## config.mk

```make
export PLATFORM = asap7
export DESIGN_NAME = instruction_fetch_flat
export DESIGN_NICKNAME = d
export VERILOG_FILES = /design/src/rtl/instruction_fetch_pkg.sv /design/src/rtl/instruction_fetch_if.sv /design/src/rtl/instruction_fetch_fifo.sv /design/src/rtl/instruction_fetch.sv /design/src/flat_wrapper.sv
export SDC_FILE = /design/constraint.sdc
export NUM_CORES = 1
export LEC_CHECK = 0
export BUFFER_PORTS_ARGS = -buffer_cell BUFx3_ASAP7_75t_R
export CAP_MARGIN = 20
export CELL_PAD_IN_SITES_DETAIL_PLACEMENT = 1
export CELL_PAD_IN_SITES_GLOBAL_PLACEMENT = 2
export CORE_MARGIN = 1.5
export CORE_UTILIZATION = 35
export CORNER = BC
export CTS_BUF_LIST = BUFx4_ASAP7_75t_R BUFx8_ASAP7_75t_R
export CTS_CLUSTER_DIAMETER = 40
export DETAILED_ROUTE_END_ITERATION = 7
export PLACE_DENSITY_LB_ADDON = 0.1
export SYNTH_ARGS = -nofsm -noshare
export SYNTH_HDL_FRONTEND = slang
export SYNTH_SLANG_ARGS = --single-unit
```

## constraint.sdc

```tcl
# times in ps, capacitances in fF
create_clock -name i_clk -period 370 [get_ports i_clk]
set_clock_uncertainty 15 [all_clocks]
set_input_delay 18.5 -clock i_clk [delete_from_list [all_inputs] [get_ports i_clk]]
set_output_delay 18.5 -clock i_clk [all_outputs]
set_load 1 [all_outputs]
```

## src/rtl/instruction_fetch_pkg.sv

```systemverilog
// Shared constants, types and helpers for the instruction fetch unit.
// Holds the default reset PC, buffer depth and FSM encodings.
package instruction_fetch_pkg;

  localparam logic [31:0] DEFAULT_RESET_PC = 32'h0000_0000;
  localparam logic [1:0]  FIFO_DEPTH       = 2'd2;

  typedef enum logic [0:0] {
    ST_RUN  = 1'b0,
    ST_HALT = 1'b1
  } fetch_state_e;

  typedef struct packed {
    logic [31:0] pc;
    logic [31:0] insn;
  } fetch_entry_t;

  // Sequential fetch address; natural 32-bit overflow gives the required wrap.
  function automatic logic [31:0] pc_inc(input logic [31:0] pc);
    return pc + 32'd4;
  endfunction

endpackage

```

## src/rtl/instruction_fetch_if.sv

```systemverilog
// Bundle of redirect, program-memory and decode-side signals around the fetch unit.
// The fetch unit uses the slave view; its environment uses the master view.
interface instruction_fetch_if;

  logic        i_redirect;
  logic [31:0] i_redirect_pc;
  logic [31:0] or_pc;
  logic        or_instruction_request;
  logic [31:0] i_instruction;
  logic        i_ack;
  logic        o_valid;
  logic [31:0] o_instruction;
  logic [31:0] o_pc;
  logic        i_ready;
  logic        o_misaligned;

  modport master (
    output i_redirect, i_redirect_pc, i_instruction, i_ack, i_ready,
    input  or_pc, or_instruction_request, o_valid, o_instruction, o_pc, o_misaligned
  );

  modport slave (
    input  i_redirect, i_redirect_pc, i_instruction, i_ack, i_ready,
    output or_pc, or_instruction_request, o_valid, o_instruction, o_pc, o_misaligned
  );

endinterface

```

## src/rtl/instruction_fetch_fifo.sv

```systemverilog
// Two-entry {pc, instruction} buffer with push, pop, flush and an occupancy count.
// Flush and reset both empty the buffer; stored data is never cleared.
import instruction_fetch_pkg::*;

module fetch_fifo (
  input  logic         i_clk,
  input  logic         i_rst,
  input  logic         i_push,
  input  logic         i_pop,
  input  logic         i_flush,
  input  fetch_entry_t i_data,
  output fetch_entry_t o_head,
  output logic [1:0]   o_count
);

  fetch_entry_t r_mem [0:1];
  logic         r_rd_ptr;
  logic         r_wr_ptr;
  logic [1:0]   r_count;
  logic         w_do_push;
  logic         w_do_pop;

  assign w_do_pop  = i_pop && (r_count != 2'd0);
  assign w_do_push = i_push && ((r_count != FIFO_DEPTH) || w_do_pop);

  // Storage write, kept out of the reset domain so it maps onto plain flops/RAM.
  always_ff @(posedge i_clk) begin
    if (w_do_push && !i_flush) begin
      r_mem[r_wr_ptr] <= i_data;
    end
  end

  // Pointer and occupancy tracking.
  always_ff @(posedge i_clk or posedge i_rst) begin
    if (i_rst) begin
      r_rd_ptr <= 1'b0;
      r_wr_ptr <= 1'b0;
      r_count  <= 2'd0;
    end else if (i_flush) begin
      r_rd_ptr <= 1'b0;
      r_wr_ptr <= 1'b0;
      r_count  <= 2'd0;
    end else begin
      if (w_do_push) r_wr_ptr <= ~r_wr_ptr;
      if (w_do_pop)  r_rd_ptr <= ~r_rd_ptr;
      case ({w_do_push, w_do_pop})
        2'b10:   r_count <= r_count + 2'd1;
        2'b01:   r_count <= r_count - 2'd1;
        default: r_count <= r_count;
      endcase
    end
  end

  assign o_head  = r_mem[r_rd_ptr];
  assign o_count = r_count;

endmodule

```

## src/rtl/instruction_fetch.sv

```systemverilog
// Instruction fetch unit: issues sequential fetches, buffers two responses, handles redirects.
// Define FETCH_MISALIGN_TRAP_EN to trap (HALT) on misaligned redirects instead of aligning them.
import instruction_fetch_pkg::*;

module instruction_fetch #(
  parameter logic [31:0] RESET_PC = DEFAULT_RESET_PC
) (
  input logic                i_clk,
  input logic                i_rst,
  instruction_fetch_if.slave bus
);

  fetch_state_e r_state;
  logic [31:0]  r_fetch_pc;
  logic         r_request;
  logic         r_misaligned;

  logic [31:0]  w_redirect_target;
  logic         w_redirect_bad;
  logic         w_push;
  logic         w_pop;
  logic [1:0]   w_count;
  logic [1:0]   w_count_next;
  fetch_entry_t w_head;

`ifdef FETCH_MISALIGN_TRAP_EN
  assign w_redirect_target = bus.i_redirect_pc;
  assign w_redirect_bad    = (bus.i_redirect_pc[1:0] != 2'b00);
`else
  assign w_redirect_target = bus.i_redirect_pc & 32'hFFFF_FFFC;
  assign w_redirect_bad    = 1'b0;
`endif

  // A redirect kills any same-cycle response or pop.
  assign w_push = r_request && bus.i_ack && !bus.i_redirect;
  assign w_pop  = bus.o_valid && bus.i_ready && !bus.i_redirect;

  // Occupancy after this edge, used to decide whether the next fetch fits.
  always_comb begin
    w_count_next = w_count;
    if (bus.i_redirect) begin
      w_count_next = 2'd0;
    end else begin
      case ({w_push, w_pop})
        2'b10:   w_count_next = w_count + 2'd1;
        2'b01:   w_count_next = w_count - 2'd1;
        default: w_count_next = w_count;
      endcase
    end
  end

  // Fetch FSM with its registered outputs.
  always_ff @(posedge i_clk or posedge i_rst) begin
    if (i_rst) begin
      r_state      <= ST_RUN;
      r_fetch_pc   <= RESET_PC;
      r_request    <= 1'b0;
      r_misaligned <= 1'b0;
    end else if (bus.i_redirect) begin
      r_fetch_pc <= w_redirect_target;
      r_request  <= 1'b0;
      if (w_redirect_bad) begin
        r_state      <= ST_HALT;
        r_misaligned <= 1'b1;
      end else begin
        r_state      <= ST_RUN;
        r_misaligned <= 1'b0;
      end
    end else begin
      if (w_push) r_fetch_pc <= pc_inc(r_fetch_pc);
      r_request <= (r_state == ST_RUN) && (w_count_next < FIFO_DEPTH);
    end
  end

  fetch_fifo u_fifo (
    .i_clk   (i_clk),
    .i_rst   (i_rst),
    .i_push  (w_push),
    .i_pop   (w_pop),
    .i_flush (bus.i_redirect),
    .i_data  ({r_fetch_pc, bus.i_instruction}),
    .o_head  (w_head),
    .o_count (w_count)
  );

  assign bus.or_pc                  = r_fetch_pc;
  assign bus.or_instruction_request = r_request;
  assign bus.o_misaligned           = r_misaligned;
  assign bus.o_valid                = (w_count != 2'd0);
  assign bus.o_pc                   = w_head.pc;
  assign bus.o_instruction          = w_head.insn;

endmodule

```

## src/flat_wrapper.sv

```systemverilog
// flat-port wrapper written by rule: the top's interface ports become plain ports
module instruction_fetch_flat 
#(
  parameter logic [31:0] RESET_PC = DEFAULT_RESET_PC
)
  (i_clk, i_rst, bus_i_redirect, bus_i_redirect_pc, bus_i_instruction, bus_i_ack, bus_i_ready, bus_or_pc, bus_or_instruction_request, bus_o_valid, bus_o_instruction, bus_o_pc, bus_o_misaligned);
  instruction_fetch_if bus_i ();
  input logic i_clk;
  input logic i_rst;
  input wire logic [$bits(bus_i.i_redirect)-1:0] bus_i_redirect;
  input wire logic [$bits(bus_i.i_redirect_pc)-1:0] bus_i_redirect_pc;
  input wire logic [$bits(bus_i.i_instruction)-1:0] bus_i_instruction;
  input wire logic [$bits(bus_i.i_ack)-1:0] bus_i_ack;
  input wire logic [$bits(bus_i.i_ready)-1:0] bus_i_ready;
  output wire logic [$bits(bus_i.or_pc)-1:0] bus_or_pc;
  output wire logic [$bits(bus_i.or_instruction_request)-1:0] bus_or_instruction_request;
  output wire logic [$bits(bus_i.o_valid)-1:0] bus_o_valid;
  output wire logic [$bits(bus_i.o_instruction)-1:0] bus_o_instruction;
  output wire logic [$bits(bus_i.o_pc)-1:0] bus_o_pc;
  output wire logic [$bits(bus_i.o_misaligned)-1:0] bus_o_misaligned;
  assign bus_i.i_redirect = bus_i_redirect;
  assign bus_i.i_redirect_pc = bus_i_redirect_pc;
  assign bus_i.i_instruction = bus_i_instruction;
  assign bus_i.i_ack = bus_i_ack;
  assign bus_i.i_ready = bus_i_ready;
  assign bus_or_pc = bus_i.or_pc;
  assign bus_or_instruction_request = bus_i.or_instruction_request;
  assign bus_o_valid = bus_i.o_valid;
  assign bus_o_instruction = bus_i.o_instruction;
  assign bus_o_pc = bus_i.o_pc;
  assign bus_o_misaligned = bus_i.o_misaligned;
  instruction_fetch #(.RESET_PC(RESET_PC)) u_core (.i_clk(i_clk), .i_rst(i_rst), .bus(bus_i));
endmodule
```

## asap7_excerpts/config.mk

```make
# Some lines of asap7/config.mk
# A value set with ?= is a default, which the design's own settings replace.
export DONT_USE_CELLS          = *x1p*_ASAP7* *xp*_ASAP7*
export DONT_USE_CELLS          += SDF* ICG*
export PLACE_DENSITY ?= 0.60
export MIN_ROUTING_LAYER       ?= M2
export MIN_CLK_ROUTING_LAYER   ?= M4
export MAX_ROUTING_LAYER       ?= M7
```

## asap7_excerpts/tech.lef

```lef
# Some lines of asap7/lef/asap7_tech_1x_201209.lef
LAYER M1
  TYPE ROUTING ;
  DIRECTION VERTICAL ;
  PITCH 0.036 ;
  WIDTH 0.018 ;
END M1
LAYER M2
  TYPE ROUTING ;
  DIRECTION HORIZONTAL ;
  WIDTH 0.018 ;
  PITCH 0.045 0.036 ;
END M2
LAYER M3
  TYPE ROUTING ;
  DIRECTION VERTICAL ;
  PITCH 0.036 ;
  WIDTH 0.018 ;
END M3
LAYER M4
  TYPE ROUTING ;
  DIRECTION HORIZONTAL ;
  PITCH 0.048 ;
  WIDTH 0.024 ;
END M4
LAYER M5
  TYPE ROUTING ;
  DIRECTION VERTICAL ;
  PITCH 0.048 ;
  WIDTH 0.024 ;
END M5
LAYER M6
  TYPE ROUTING ;
  DIRECTION HORIZONTAL ;
  PITCH 0.064 ;
  WIDTH 0.032 ;
END M6
LAYER M7
  TYPE ROUTING ;
  DIRECTION VERTICAL ;
  PITCH 0.064 ;
  WIDTH 0.032 ;
  TYPE ROUTING ;
  DIRECTION VERTICAL ;
END M7
# Some lines of asap7/lef/asap7sc7p5t_28_R_1x_220121a.lef
SITE asap7sc7p5t
  CLASS CORE ;
  SIZE 0.054 BY 0.270 ;
END asap7sc7p5t
```

## asap7_excerpts/setRC.tcl

```tcl
# Some lines of asap7/setRC.tcl
# kohm/um and fF/um, for estimates until the routed wires are extracted.
set_layer_rc -layer M2 -resistance 4.62311E-02 -capacitance 1.84542E-01
set_layer_rc -layer M3 -resistance 3.63251E-02 -capacitance 1.53955E-01
set_layer_rc -layer M4 -resistance 2.03083E-02 -capacitance 1.89434E-01
set_layer_rc -layer M5 -resistance 1.93005E-02 -capacitance 1.71593E-01
set_layer_rc -layer M6 -resistance 1.18619E-02 -capacitance 1.76146E-01
set_layer_rc -layer M7 -resistance 1.25311E-02 -capacitance 1.47030E-01
set_wire_rc -signal -resistance 3.23151E-02 -capacitance 1.73323E-01
set_wire_rc -clock -resistance 5.13971E-02 -capacitance 1.44549E-01
```

## asap7_excerpts/cells.lib

```liberty
/* An excerpt, not the whole library; the values are those that the flow read. Cells: for some kinds
   of gate, the type with the most instances after synthesis (run 1). It also covers part of the
   worst setup path after synthesis (run 1). Some of that path's arcs have their delay table, in
   full. The other tables are samples, cut to their first index points. Units and nominal
   conditions, the same in each file, are given once. Everything else is left out. */
/* asap7/lib/NLDM/asap7sc7p5t_INVBUF_RVT_FF_nldm_220122.lib.gz */
library (asap7sc7p5t_INVBUF_RVT_FF_nldm_211120) {
  delay_model : table_lookup;
  capacitive_load_unit (1,ff);
  leakage_power_unit : "1pW";
  time_unit : "1ps";
  voltage_unit : "1V";
  input_threshold_pct_fall : 50;
  input_threshold_pct_rise : 50;
  nom_temperature : 0;
  nom_voltage : 0.77;
  output_threshold_pct_fall : 50;
  output_threshold_pct_rise : 50;
  slew_lower_threshold_pct_fall : 10;
  slew_lower_threshold_pct_rise : 10;
  slew_upper_threshold_pct_fall : 90;
  slew_upper_threshold_pct_rise : 90;
  operating_conditions (PVT_0P77V_0C) {
    process : 1;
    temperature : 0;
    voltage : 0.77;
  }
  cell (INVx1_ASAP7_75t_R) {
    area : 0.04374;
    leakage_power () {
      value : 32.6162;
    }
    pin (Y) {
      direction : output;
      function : "!A";
      max_capacitance : 46.08;
    }
    pin (A) {
      direction : input;
      capacitance : 0.683716;
    }
  }
}
/* asap7/lib/NLDM/asap7sc7p5t_OA_RVT_FF_nldm_211120.lib.gz */
library (asap7sc7p5t_OA_RVT_FF_nldm_211120) {
  cell (OA21x2_ASAP7_75t_R) {
    area : 0.10206;
    leakage_power () {
      value : 118.393;
    }
    pin (Y) {
      direction : output;
      function : "(A1 * B) + (A2 * B)";
      max_capacitance : 92.16;
    }
    pin (A1) {
      direction : input;
      capacitance : 0.618357;
    }
    pin (A2) {
      direction : input;
      capacitance : 0.64849;
    }
    pin (B) {
      direction : input;
      capacitance : 0.636321;
    }
  }
}
/* asap7/lib/NLDM/asap7sc7p5t_SIMPLE_RVT_FF_nldm_211120.lib.gz */
library (asap7sc7p5t_SIMPLE_RVT_FF_nldm_250407) {
  lu_table_template (delay_template_7x7) {
    variable_1 : input_net_transition;
    variable_2 : total_output_net_capacitance;
  }
  cell (OR5x1_ASAP7_75t_R) {
    area : 0.11664;
    pin (Y) {
      direction : output;
      function : "(A) + (B) + (C) + (D) + (E)";
      max_capacitance : 46.08;
      timing () {
        related_pin : "E";
        timing_sense : positive_unate;
        timing_type : combinational;
        cell_fall (delay_template_7x7) {
          index_1 ("5, 10, 20, 40, 80, 160, 320");
          index_2 ("0.72, 1.44, 2.88, 5.76, 11.52, 23.04, 46.08");
          values ( \
            "31.5083, 34.6834, 39.835, 48.3359, 63.0679, 90.3514, 143.77", \
            "32.3439, 35.5111, 40.6736, 49.1681, 63.9006, 91.1815, 144.6", \
            "33.7983, 36.968, 42.1233, 50.6051, 65.3382, 92.6386, 146.06", \
            "36.176, 39.3605, 44.5211, 53.0345, 67.7755, 95.0875, 148.482", \
            "39.1863, 42.4702, 47.7857, 56.4203, 71.3412, 98.781, 152.188", \
            "43.464, 46.8916, 52.3713, 61.2829, 76.4368, 104.05, 157.606", \
            "50.9656, 54.6716, 60.5459, 69.905, 85.5438, 113.487, 167.243" \
          );
        }
      }
    }
    pin (A) {
      direction : input;
      capacitance : 0.56734;
    }
    pin (B) {
      direction : input;
      capacitance : 0.522478;
    }
    pin (C) {
      direction : input;
      capacitance : 0.520474;
    }
    pin (D) {
      direction : input;
      capacitance : 0.52088;
    }
    pin (E) {
      direction : input;
      capacitance : 0.561649;
    }
  }
}
/* asap7/lib/NLDM/asap7sc7p5t_SEQ_RVT_FF_nldm_220123.lib */
library (asap7sc7p5t_SEQ_RVT_FF_nldm_220123) {
  lu_table_template (delay_template_7x7) {
    variable_1 : input_net_transition;
    variable_2 : total_output_net_capacitance;
  }
  power_lut_template (passive_power_template_7x1) {
    variable_1 : input_transition_time;
  }
  cell (DFFASRHQNx1_ASAP7_75t_R) {
    area : 0.37908;
    pin (QN) {
      direction : output;
      function : "IQN";
      max_capacitance : 46.08;
      timing () {
        related_pin : "CLK";
        timing_sense : non_unate;
        timing_type : rising_edge;
        cell_fall (delay_template_7x7) {
          index_1 ("5, 10, 20, 40, 80, 160, 320");
          index_2 ("0.72, 1.44, 2.88, 5.76, 11.52, 23.04, 46.08");
          values ( \
            "36.5224, 40.4407, 46.7566, 56.3899, 71.9257, 99.6584, 153.253", \
            "38.0546, 41.9779, 48.2945, 57.9249, 73.4601, 101.169, 154.744", \
            "40.8568, 44.7739, 51.0991, 60.73, 76.2625, 103.966, 157.508", \
            "45.0069, 48.9207, 55.2367, 64.8754, 80.4174, 108.155, 161.747", \
            "50.5199, 54.4289, 60.7485, 70.3828, 85.9414, 113.695, 167.257", \
            "57.7569, 61.6462, 67.9493, 77.5765, 93.1119, 120.851, 174.49", \
            "66.8251, 70.6945, 76.9778, 86.5942, 102.135, 129.85, 183.41" \
          );
        }
      }
    }
    pin (CLK) {
      direction : input;
      capacitance : 0.503152;
    }
    pin (D) {
      direction : input;
      capacitance : 0.623429;
    }
    pin (RESETN) {
      direction : input;
      capacitance : 0.802909;
    }
    pin (SETN) {
      direction : input;
      capacitance : 1.16446;
    }
    ff (IQN,IQNN) {
      clear : "!SETN";
      clocked_on : "CLK";
      next_state : "!D";
      preset : "!RESETN";
    }
  }
  cell (DFFHQNx1_ASAP7_75t_R) {
    area : 0.2916;
    leakage_power () {
      value : 150.698;
    }
    pin (QN) {
      direction : output;
      function : "IQN";
      max_capacitance : 46.08;
    }
    pin (CLK) {
      direction : input;
      capacitance : 0.52201;
      internal_power () {
        when : "(!D * !QN)";
        fall_power (passive_power_template_7x1) {
          index_1 ("5, 10");
          values ( \
            "0.729938, 0.724046" \
          );
        }
      }
    }
    pin (D) {
      direction : input;
      capacitance : 0.62135;
    }
    ff (IQN,IQNN) {
      clocked_on : "CLK";
      next_state : "!D";
    }
  }
}
```

# The excerpt's cells in the synthesized netlist (run 1)

Instances and area:

| cell                          | number | area (um2) |
|---|---|---|
| DFFHQNx1                      | 124    | 36.158 |
| INVx1                         | 100    | 4.374 |
| OA21x2                        | 95     | 9.696 |
| DFFASRHQNx1                   | 35     | 13.268 |
| OR5x1                         | 7      | 0.816 |
| types not in the excerpt (21) | 495    | 45.621 |
| total                         | 856    | 109.933 |

# Cell delays on the worst setup path before layout (run 1)

OpenSTA, ideal clock, no wires.

Kind: reg2reg
Launch clock arrival: 0.0 ps

Arcs:

| cell        | timing arc | edges        | input transition (ps) | load (fF) | cell delay (ps) | arrival at the output (ps) |
|---|---|---|---|---|---|---|
| DFFASRHQNx1 | CLK to QN  | rise to fall | 0.0                   | 4.22      | 49.7            | 49.7 |
| OR5x1       | E to Y     | fall to fall | 33.2                  | 4.11      | 47.3            | 97.1 |
| OR4x1       | C to Y     | fall to fall | 28.6                  | 3.20      | 37.5            | 134.5 |
| BUFx6f      | A to Y     | fall to fall | 22.4                  | 8.77      | 20.1            | 154.6 |
| OR4x1       | C to Y     | fall to fall | 11.3                  | 1.70      | 29.8            | 184.4 |
| XNOR2x1     | B to Y     | fall to rise | 15.4                  | 0.64      | 9.4             | 193.9 |
| AO21x2      | A2 to Y    | rise to rise | 13.9                  | 0.62      | 16.2            | 210.0 |

Arrival: 210.0 ps
Required time: 340.4 ps
Slack: 130.3 ps

==> results of run 1 <==
-- power breakdown --
group	total, uW	switching [uW]	leakage [uW]	internal [uW]
Sequential	997	120	0.0227	877
Combinational	704	260	0.0624	444
Clock	497	249	0.00345	248
-- how the worst max path moves through the flow --
stage,startpoint,endpoint,slack [ps],depth (start not counted)
3_5_place_dp,u_core.bus.or_pc[3],u_core.bus.or_pc[23],96,5
2_1_floorplan,u_core.bus.or_pc[6],u_core.bus.or_pc[21],130,6
3_3_place_gp,u_core.bus.or_pc[3],u_core.bus.or_pc[23],96,5
5_1_grt,u_core.u_fifo.r_rd_ptr,bus_o_instruction[17],79,4
6_report,u_core.bus.or_pc[2],u_core.bus.or_pc[12],87,6
4_1_cts,u_core.bus.or_pc[2],u_core.bus.or_pc[12],87,6
-- registers in the layout, indices dropped and copies added, names as in the netlist --
| signal | flops |
|---|---|
| u_core.u_fifo.r_mem | 124 |
| u_core.bus.or_pc | 30 |
| u_core.u_fifo.o_count | 2 |
| u_core.bus.or_instruction_request | 1 |
| u_core.u_fifo.r_rd_ptr | 1 |
| u_core.u_fifo.r_wr_ptr | 1 |
-- per-stage QoR --
| stage | instances | power, uW | cell area [sq um] | setup WS [ps] |
|---|---|---|---|---|
| after detailed placement | 1130 | 1625 | 126.1 | 95.58 |
| after CTS | 1395 | 2202 | 147.3 | 87.07 |
| after global routing | 1447 | 2276 | 151.1 | 78.63 |
| after global placement | 1129 | 1621 | 125.8 | 96.36 |
| after floorplan | 894 | 1444 | 111.6 | 130.3 |
| final | 1447 | 2198 | 151.1 | 86.61 |
-- cell families after synthesis --
family / count (synthesis) / share of synthesized area
xor+xnor: 20 / 0.02997
other cells: 2 / 0.0007958
simple gates: 272 / 0.2202
compound gates: 235 / 0.2130
flops: 159 / 0.4496
buf+inv: 168 / 0.08647
-- cells in the final DEF, fill, tap and decap left out, types with 17 or more instances in the layout --
master and instances:
OA21x2 95, DFFHQNx1 124, BUFx3 168, TIEHIx1 35, NOR2x1 65, AOI21x1 33
NAND2x1 95, INVx1 100, AND2x2 50, BUFx2 286, OR3x1 20, AO21x1 90
DFFASRHQNx1 35, BUFx8 17
-- critical path, delay by kind of cell (launching register included) --
kind	cells	cell delay, ps
AO/OA/AOI/OAI	1	13
XOR/XNOR	1	21
buffers and inverters	1	13
flip-flops	1	62
AND/OR/NAND/NOR	3	142
-- layer usage --
layer | up-vias | global-route usage | part of all wire
M1 | 3581 | - | -
M2 | 4667 | 0.1640 | 0.40
M3 | 327 | 0.1584 | 0.49
M4 | 99 | 0.02726 | 0.077
M5 | 0 | 0.01984 | 0.031
M6 | 0 | 0 | 0
M7 | - | 0 | 0
-- area by class of cell --
class | instances | area [sq um]
Sequential cell | 159 | 49.43
Tie cell | 40 | 1.750
Timing Repair Buffer | 460 | 36.54
Fill cell | 2257 | 158.8
Inverter | 100 | 4.374
Clock inverter | 10 | 0.7873
Clock buffer | 21 | 3.383
Multi-Input combinational cell | 527 | 51.04
Tap cell | 130 | 3.791
==> results list, run 1 <==
* Vias in the first global route: 8426
- Unrepaired setup endpoints after global routing: no
* Routed Antenna Nets: 0
- Via count: 8674
* Cell type with the highest aggregate area in the netlist: DFFHQNx1
* Initial core utilization: 0.3547
- In the synthesized netlist the async set-or-reset flop fraction comes to 0.2201.
* Die extent in x: 20.72 microns
- IR analysis of the VDD net gives a maximum drop of 3.528 mV.
- After detailed routing, the M4 layer carries between 200 and 250 microns of wire.
- Setup violations remaining at the end of the flow were counted as 0.
- The flow ran to the end, and the final reports show no timing, DRC or antenna violations.
- Final hold violation count: 0
- Number of clock sinks: 159
- H-tree depth: 4
- For the worst flop-to-flop path, the logic depth is 6.
* R2r setup slk: 87 ps
- Count of cell types in the netlist: 26
* Worst Max-Slew Pin Slew: 164.1 ps
- Largest buffer count on any clock path: 2
- In this run the most critical hold path is launched from bus_i_redirect.
* Worst-path fanout max: 13
* Clock-pin slew on the worst setup and hold paths: about 16 ps
* DRT M2 WL: 1091 microns
- Buffers placed on the I/O ports in this run total 160.
- Among all stages on the critical path, the largest delay is contributed by OR4x1.
* Resized Gates After CTS: 0
- Worst Hold Slack: 1.395 ps
- Worst EP arrival: about 310 ps
- For hold timing, the worst endpoint is u_core.bus.or_instruction_request.
- Counting instances, the worst hold path has a depth of 4.
- The min-delay analysis places its worst path in the category in2reg.
- Detailed placement finished with a half-perimeter wire length of ~1800 microns.
- Headroom to the max-slew limit came out at 0.4871.
- For the worst setup path, the data required time is 400 ps.
- Number of remaining DRC errors: 0
- Count of yosys warnings during synthesis: 1
- Top Ports: 168
- STA classifies the critical path startpoint as a flip-flop.
- Counting the buffers created by CTS gives 17.
* Synthesized area divided by synthesized cell count: 0.1284 sq um
* Leading post-synthesis cells by instance count: DFFHQNx1 (124), INVx1 (100), NAND2x1 (95), OA21x2 (95), AO21x1 (90)
- Cells taking the most area after synthesis: DFFHQNx1 (33%), DFFASRHQNx1 (12%), OA21x2 (8.8%)
- Critical Path, Cell by Cell: OR5x1 > OR4x1 > OR3x1 > XNOR2x2 > AO21x1 > BUFx2
- Overall die height: 20.72 microns
- Power spread over the standard cell area amounts to 14550 mW/mm^2.
- After global routing the overflow that remains totals 0.
* Number of max-cap violations: 0
- The mapped netlist covers 109.9 sq um.
- For this run, the share of the core covered by cells in the final layout is 0.4876.
- Leading cell type by number of instances after synthesis: DFFHQNx1
- Portion of synthesized cell area occupied by the leading cell type: 0.3289
* Min cycle time layout: 283.4 ps
* First-pass GRT wire length: 4234 microns
* Clock insertion delay at the later pin of the skew report: around 60 ps
- The first detailed-routing pass ran for 3 iterations.
* DR iter-0 viols: 81
- In this run, synthesis produced a sequential element count of 159.
- Final TNS setup: 0 ps
- Number of antenna diodes: 0
- In the finished design, the share of the clock period the worst path needs comes to 0.7659.
- Most used DFF post-synth: DFFHQNx1
* Ratio of cells with drive above 1 in the final layout: 0.5019
* Avg Vias per Cell: 5.994
- Wire segments on M3 add up to 1342 microns in the final route.
- The worst register-to-register path ends at u_core.bus.or_pc[12].
- Number of nets in the layout: roughly 1.4k
- Across every metal layer, demand over resource in global routing totals 0.07608.
* Instance count of the mapped netlist: 856
- Core Region: a little over 300 sq um
- The die covers 429.4 sq um.
- Leak pwr: 0.08852 uW
- Number of rows in the core area: 65
* Count of hold buffers inserted by post-cts repair: 234
- Entering global routing, the biggest net connects 103 pins.
- Slowest stage delay, CP: roughly 63 ps
* Post-CTS setup-driven buffer insertion count: 0
- After detailed routing, the average wire length per cell comes to 1.886 microns.
* Post-synthesis sequential area ratio: 0.4496
* GP Congestion: 0.5261
- TritonCTS clock tree: built
- Maximum clock frequency: 3.529 GHz
- Sort of element at the end of the critical path: flip-flop
* Number of max-slew violations in the final report: 0
- The startpoint identified for the worst register-to-register timing path is u_core.bus.or_pc[2].
- The routed design has around 2700 microns of wire.
- The tree is rooted in a BUFx4.
* Area growth from synthesis to layout: 37.44%
* Path type of the worst setup path: reg2reg
(Power assumes the default switching activity.)
==> run 2, diff against run 1 <==
==> constraint.sdc (replaced) <==
# times in ps, capacitances in fF
create_clock -name i_clk -period 275 [get_ports i_clk]
set_clock_uncertainty 15 [all_clocks]
set_input_delay 13.75 -clock i_clk [delete_from_list [all_inputs] [get_ports i_clk]]
set_output_delay 13.75 -clock i_clk [all_outputs]
set_load 1 [all_outputs]
==> results list, run 2 (synthesis gave the netlist of run 1 again) <==
- The worst path in the final design needs a cycle of 256.6 ps, including I/O delays and setup.
- Vias in the first global route: 8603
* Number of max-cap violations: 0
* Grt ovf: 0
- Worst-path fanout max: 11
* Tightest Hold Check Type: in2reg
* Part of the cycle the worst path needs: 0.9330
* Register bank with the most flops: u_core.u_fifo.r_mem
- The path with the worst hold slack has its endpoint at u_core.bus.or_instruction_request.
- Largest register FFs: 124
* Endpoint of the lowest-slack register-to-register path: u_core.bus.or_pc[20]
- Summed over all nets, wire length on M3 after detailed routing comes to 1387 microns.
* Overall die height: 20.72 microns
* Number of nets in the layout: 1452
- Required time at the worst-slack endpoint: 304 ps
* Most frequent standard cell in the layout excluding fill and tap cells: BUFx2
* Gr usage total: 0.07743
* Final design area excluding fillers: between 150 and 200 sq um
- Detailed placement ended at an HPWL of between 1500 and 2000 microns.
- On the critical path, the stage with the largest delay is an instance of DFFASRHQNx1.
- DRT M2 WL: about 1100 microns
- Number of clock sinks: 159
- Total Die Area: roughly 430 sq um
- The first global-routing pass estimated between 4000 and 5000 microns of wire.
- CTS placed an instance of BUFx4 at the clock tree root.
- After global routing, the most crowded layer is M2.
* Pin count of the biggest net entering global routing: 34
- The worst-case IR drop observed on VDD is 5.590 mV.
- Max-Slew Margin vs Limit: 0.7620
- Top Ports: 168
* Number of buffers added on ports: 160
* Reg2Reg Depth: 6
- After clock tree synthesis, the clock-pin slew on the worst setup and hold paths is 17 ps.
- Core Region: 309.9 sq um
- PwrDens: around 19000 mW/mm^2
* Setup violation total in the final timing report: 0
* Routed wire length: 2844 microns
* Leak pwr: 0.09402 uW
- Clock latency on the worst-skew pair, taken at its later pin, is between 60 and 70 ps.
* Number of remaining DRC errors: 0
- Total M4 wirelength after detailed routing: ~200 microns
- M3 demand-to-capacity share in global routing: 0.1575
- Critical path's top delay family: simple AND/OR/NAND/NOR gates
- The most numerous cell type found on the critical path is OR3x1.
- In this run the cell area measured after placement is about 130 sq um.
* Die extent in x: 20.72 microns
- In the final layout, the share of cells above drive strength 1 is 0.5294.
* Critical Path, Cell by Cell: OR3x1 > OR4x1 > OR3x1 > XNOR2x2 > AO21x1 > BUFx2
- Routed Antenna Nets: 0
- Maximum clock frequency: slightly below 4 GHz
- Number of antenna diodes: 0
- The worst setup path is of the reg2reg kind.
- For this configuration, the core starts out at a cell density of 0.3547.
- Run status: finished clean
- Launching element type of the critical path: flip-flop
* M2 GRT Util: 0.1696
* Critical path buffer and inverter count: 1
- The number of pins exceeding their max-slew limit in the final report is 0.
- Compared with the post-synthesis result, the final layout area differs by 43.22%.
- In the layout the commonest cells are BUFx2 (337), BUFx3 (190), DFFHQNx1 (124).
- Largest buffer count on any clock path: 2
- The count of endpoints failing hold in the final timing report is 0.
- Worst min-delay path startpoint: bus_i_ready
- In this run the critical register-to-register path is launched from u_core.bus.or_pc[8].
- Count of filler cells inserted in the layout: 2306
- Sort of element at the end of the critical path: flip-flop
- Avg Vias per Cell: 5.917
* Drt first pass iters: 3
* Final TNS setup: 0 ps
- At the pin with the least slew margin, the transition time is 76.18 ps.
- GP Congestion: 0.5253
- Cts bufs inserted: 17
- DR iter-0 viols: 157
- R2r setup slk: approximately 18 ps
- Setup repair after global routing left no endpoint under its margin.
- Dividing the detail-routed wire length by the instance count gives 1.864 microns.
- Cell depth of the worst hold path: 6
- Slowest stage delay, CP: ~57 ps
* Number of rows in the core area: 65
* Global Route M4 Usage: 0.02681
- Worst EP arrival: roughly 290 ps
- For this block, the via count after detailed routing is 9030.
- H-tree depth: 4
- TritonCTS clock tree: built
run 2: how the worst max path moves through the flow:
| stage | slack, ps | from | end | cells after the start |
|---|---|---|---|---|
| finish | 18 | u_core.bus.or_pc[8] | u_core.bus.or_pc[20] | 6 |
| global route | 14 | u_core.bus.or_pc[8] | u_core.bus.or_pc[22] | 7 |
| CTS | 6 | u_core.u_fifo.r_rd_ptr | bus_o_pc[18] | 4 |
| detailed placement | 39 | u_core.bus.or_instruction_request | u_core.u_fifo.r_mem[0][39] | 6 |
| global placement | 40 | u_core.bus.or_pc[8] | u_core.bus.or_pc[20] | 5 |
| floorplan | 35 | u_core.bus.or_pc[6] | u_core.bus.or_pc[21] | 6 |
run 2: area by class of cell:
cell class | count | area [sq um] | area share
multi-input combinational | 527 | 51.04 | 0.3242
sequential | 159 | 49.43 | 0.3139
timing repair buffer | 538 | 42.79 | 0.2718
inverter | 100 | 4.374 | 0.02778
tap | 130 | 3.791 | 0.02408
clock buffer | 21 | 3.455 | 0.02195
tie | 40 | 1.750 | 0.01111
clock inverter | 11 | 0.8165 | 0.005186
run 2: metal layers:
layer | share of wire | up-vias
M2 | 0.40 | 4844
M7 | 0 | -
M4 | 0.071 | 106
M5 | 0.037 | 0
M1 | - | 3741
M3 | 0.49 | 339
M6 | 0 | 0
run 2: timing repair:
item | 4_1_cts | 5_1_grt
endpoints found under the hold margin | 121 | 53
setup buffers | 0 | 3
resized for setup | 0 | 0
hold buffers | 241 | 96
endpoints found under the setup margin | 0 | 11
run 2: per-stage QoR:
step           instances  utilization  power, uW  hold WS (ps)  setup WS, ps
6_report            1526       0.5081       3001         2.334         18.41
5_1_grt             1526       0.5081       3107       -0.3461         14.08
4_1_cts             1427       0.4846       2985        -41.99         6.339
3_5_place_dp        1154       0.4142       2200         11.94         38.68
3_3_place_gp        1154       0.4142       2195         12.04         40.21
2_1_floorplan        894            -       1943         1.049         35.34
run 2: worst reg2reg max path, stage delays in order, from the launching register on:
cell and delay, ps:
DFFASRHQNx1 57, OR3x1 29, OR4x1 54, OR3x1 37, XNOR2x2 22, AO21x1 13
BUFx2 13
run 2: report_power, final:
| part | internal (uW) | switching [uW] | total (uW) |
|---|---|---|---|
| Clock | 341 | 337 | 679 |
| Combinational | 622 | 372 | 994 |
| Sequential | 1180 | 149 | 1330 |
==> run 3, diff against run 2 <==
==> constraint.sdc (replaced) <==
# times in ps, capacitances in fF
create_clock -name i_clk -period 253 [get_ports i_clk]
set_clock_uncertainty 15 [all_clocks]
set_input_delay 12.65 -clock i_clk [delete_from_list [all_inputs] [get_ports i_clk]]
set_output_delay 12.65 -clock i_clk [all_outputs]
set_load 1 [all_outputs]
==> results list, run 3 (synthesis gave the netlist of run 1 again) <==
* Sort of element at the end of the critical path: flip-flop
- Core Region: 309.9 sq um
- The H-tree generated during clock tree synthesis spans 4 levels.
- Number of remaining DRC errors: 0
- Routed M3 length: roughly 1400 microns
- Detailed placement finished with a half-perimeter wire length of 1769 microns.
- Gr usage total: 0.07698
- Area growth from synthesis to layout: 44.17%
- Total Die Area: approximately 430 sq um
- Setup violation total in the final timing report: 0
- For the finished layout, the period the worst path requires is ~250 ps.
- The routed design has 2878 microns of wire.
* Vias in the first global route: 8689
- The first global-routing pass estimated 4322 microns of wire.
- Largest register FFs: 124
- From bottom edge to top edge, the die measures around 21 microns.
* Worst-path fanout max: 11
- From left edge to right edge, the die measures 20.72 microns.
- Root buf cell: BUFx4
- For this design the top-level I/O count stands at ~170.
* Non-filler instance count after layout: 1530
- The slowest stage of the critical path is the OR4x1 cell.
* Leak pwr: 0.09525 uW
* Ratio of cells with drive above 1 in the final layout: 0.5336
- Tightest Hold Check Type: in2reg
- Register bank with the most flops: u_core.u_fifo.r_mem
- Pin count of the biggest net entering global routing: around 110
- The first detailed-routing pass ran for 4 iterations.
- After detailed routing, the wire length on M2 is 1162 microns.
* Worst EP arrival: 278 ps
- The worst setup path is launched from a flip-flop.
- The run finished with clean final reports.
* Placed insts: about 1.2k
* Slowest stage delay, CP: between 50 and 60 ps
- After detailed placement, the total cell area comes to 128.7 sq um.
* Worst Max-Slew Pin Slew: between 70 and 80 ps
* Drt wl/cell: 1.881 microns
- Path type of the worst setup path: reg2reg
- In this run, CTS created clock tree buffers numbering 17.
- After clock tree synthesis, the clock-pin slew on the worst setup and hold paths is 16 ps.
- For this design, the sink count on the clock tree is 159.
- The number of pins exceeding their max-slew limit in the final report came to 0.
* Number of rows in the core area: 65
* Routed Antenna Nets: 0
- Most frequent standard cell in the layout excluding fill and tap cells: BUFx2
- For this configuration, the core starts out at a cell density of 0.3547.
* DR iter-0 viols: 132
- The net count of the finished layout is 1456.
* Peak VDD IR: 5.019 mV
* Max-Slew Margin vs Limit: 0.7524
* Critical Path, Cell by Cell: OR5x1 > OR4x1 > OR3x1 > XNOR2x2 > AO21x1 > BUFx2
* Maximum clock frequency: 4.040 GHz
* TritonCTS clock tree: built
- Number of antenna diodes: 0
* Grt ovf: 0
- Required time at the worst-slack endpoint: 283 ps
* PwrDens: around 21000 mW/mm^2
- In the routed layout, each cell is associated on average with a via count of 5.946.
- In this run the tool buffered the top-level ports with 160 buffer cells.
* Number of max-cap violations: 0
- The congestion estimate from routability-driven global placement came to 0.5228.
* Clock insertion delay at the later pin of the skew report: around 60 ps
- Commonest non-fill, non-tap cells in the layout: BUFx2 (339), BUFx3 (194), DFFHQNx1 (124)
- Final design area excluding fillers: 158.5 sq um
- The count of endpoints failing hold in the final timing report came to 0.
- Dividing the final minimum period by the clock period gives 0.9785.
- Summing over every cut layer, the via total after detailed routing is 9098.
- Largest buffer count on any clock path: 2
- Total M4 wirelength after detailed routing: 210 microns
## run 3: what timing repair did
item / CTS / global route
setup buffers: 0 / 1
hold endpoints to repair: 134 / 65
endpoints found under the setup margin: 0 / 32
resized for setup: 0 / 3
hold buffers: 242 / 97
## run 3: worst max-delay path: cells and delay by family (launching register included)
family | cells | cell delay [ps]
AOI/OAI and AO/OA | 1 | 13
xor gates and xnor gates | 1 | 21
buffers and inverters | 1 | 13
DFF | 1 | 44
and+or+nand+nor | 3 | 123
## run 3: layout make-up
class / instances / area, sq um
fillers: 2310 / 151.4
multi-input cells: 527 / 51.22
flip-flops and latches: 159 / 49.43
repair buffers: 542 / 43.46
inverters: 100 / 4.374
well taps: 130 / 3.791
clock buffers: 23 / 3.732
tie cells: 40 / 1.750
clock inverters: 9 / 0.7290
## run 3: worst paths after layout
| kind | from | endpoint | slack, ps | cells after the start |
|---|---|---|---|---|
| setup / recovery | u_core.bus.or_pc[5] | u_core.bus.or_pc[12] | 5 | 6 |
| hold / removal | bus_i_ready | u_core.u_fifo.o_count[1] | 4 | 6 |
| setup reg to reg | u_core.bus.or_pc[5] | u_core.bus.or_pc[12] | 5 | 6 |
| hold reg to reg | u_core.u_fifo.r_mem[0][45] | u_core.u_fifo.r_mem[0][45] | 21 | 1 |
| max in group asynchronous | i_rst | u_core.bus.or_pc[10] | 167 | 8 |
| min in group asynchronous | i_rst | u_core.bus.or_pc[3] | 6 | 7 |
## run 3: through the flow
stage | setup TNS (ps) | utilization | hold WS [ps] | total power [uW] | worst slack (ps)
5_1_grt | -0.7544 | 0.5114 | 1.320 | 3416 | -0.7544
2_1_floorplan | 0 | - | -0.05105 | 2112 | 13.34
6_report | 0 | 0.5114 | 3.586 | 3298 | 5.445
3_5_place_dp | 0 | 0.4154 | 10.85 | 2395 | 17.93
4_1_cts | 0 | 0.4867 | -43.36 | 3277 | 8.067
3_3_place_gp | 0 | 0.4154 | 10.90 | 2390 | 19.59
## run 3: per-layer routing
layer | vias up | global-route usage | share of wire
M1 | 3750 | - | -
M2 | 4920 | 0.1682 | 0.40
M3 | 327 | 0.1572 | 0.49
M4 | 101 | 0.02430 | 0.073
M5 | 0 | 0.02506 | 0.035
M6 | 0 | 0 | 0
M7 | - | 0 | 0
## run 3: power by group
part | leakage, uW | switching (uW) | total, uW | internal (uW)
Combinational | 0.0688 | 413 | 1100 | 685
Sequential | 0.0227 | 158 | 1440 | 1280
Clock | 0.00372 | 364 | 761 | 396
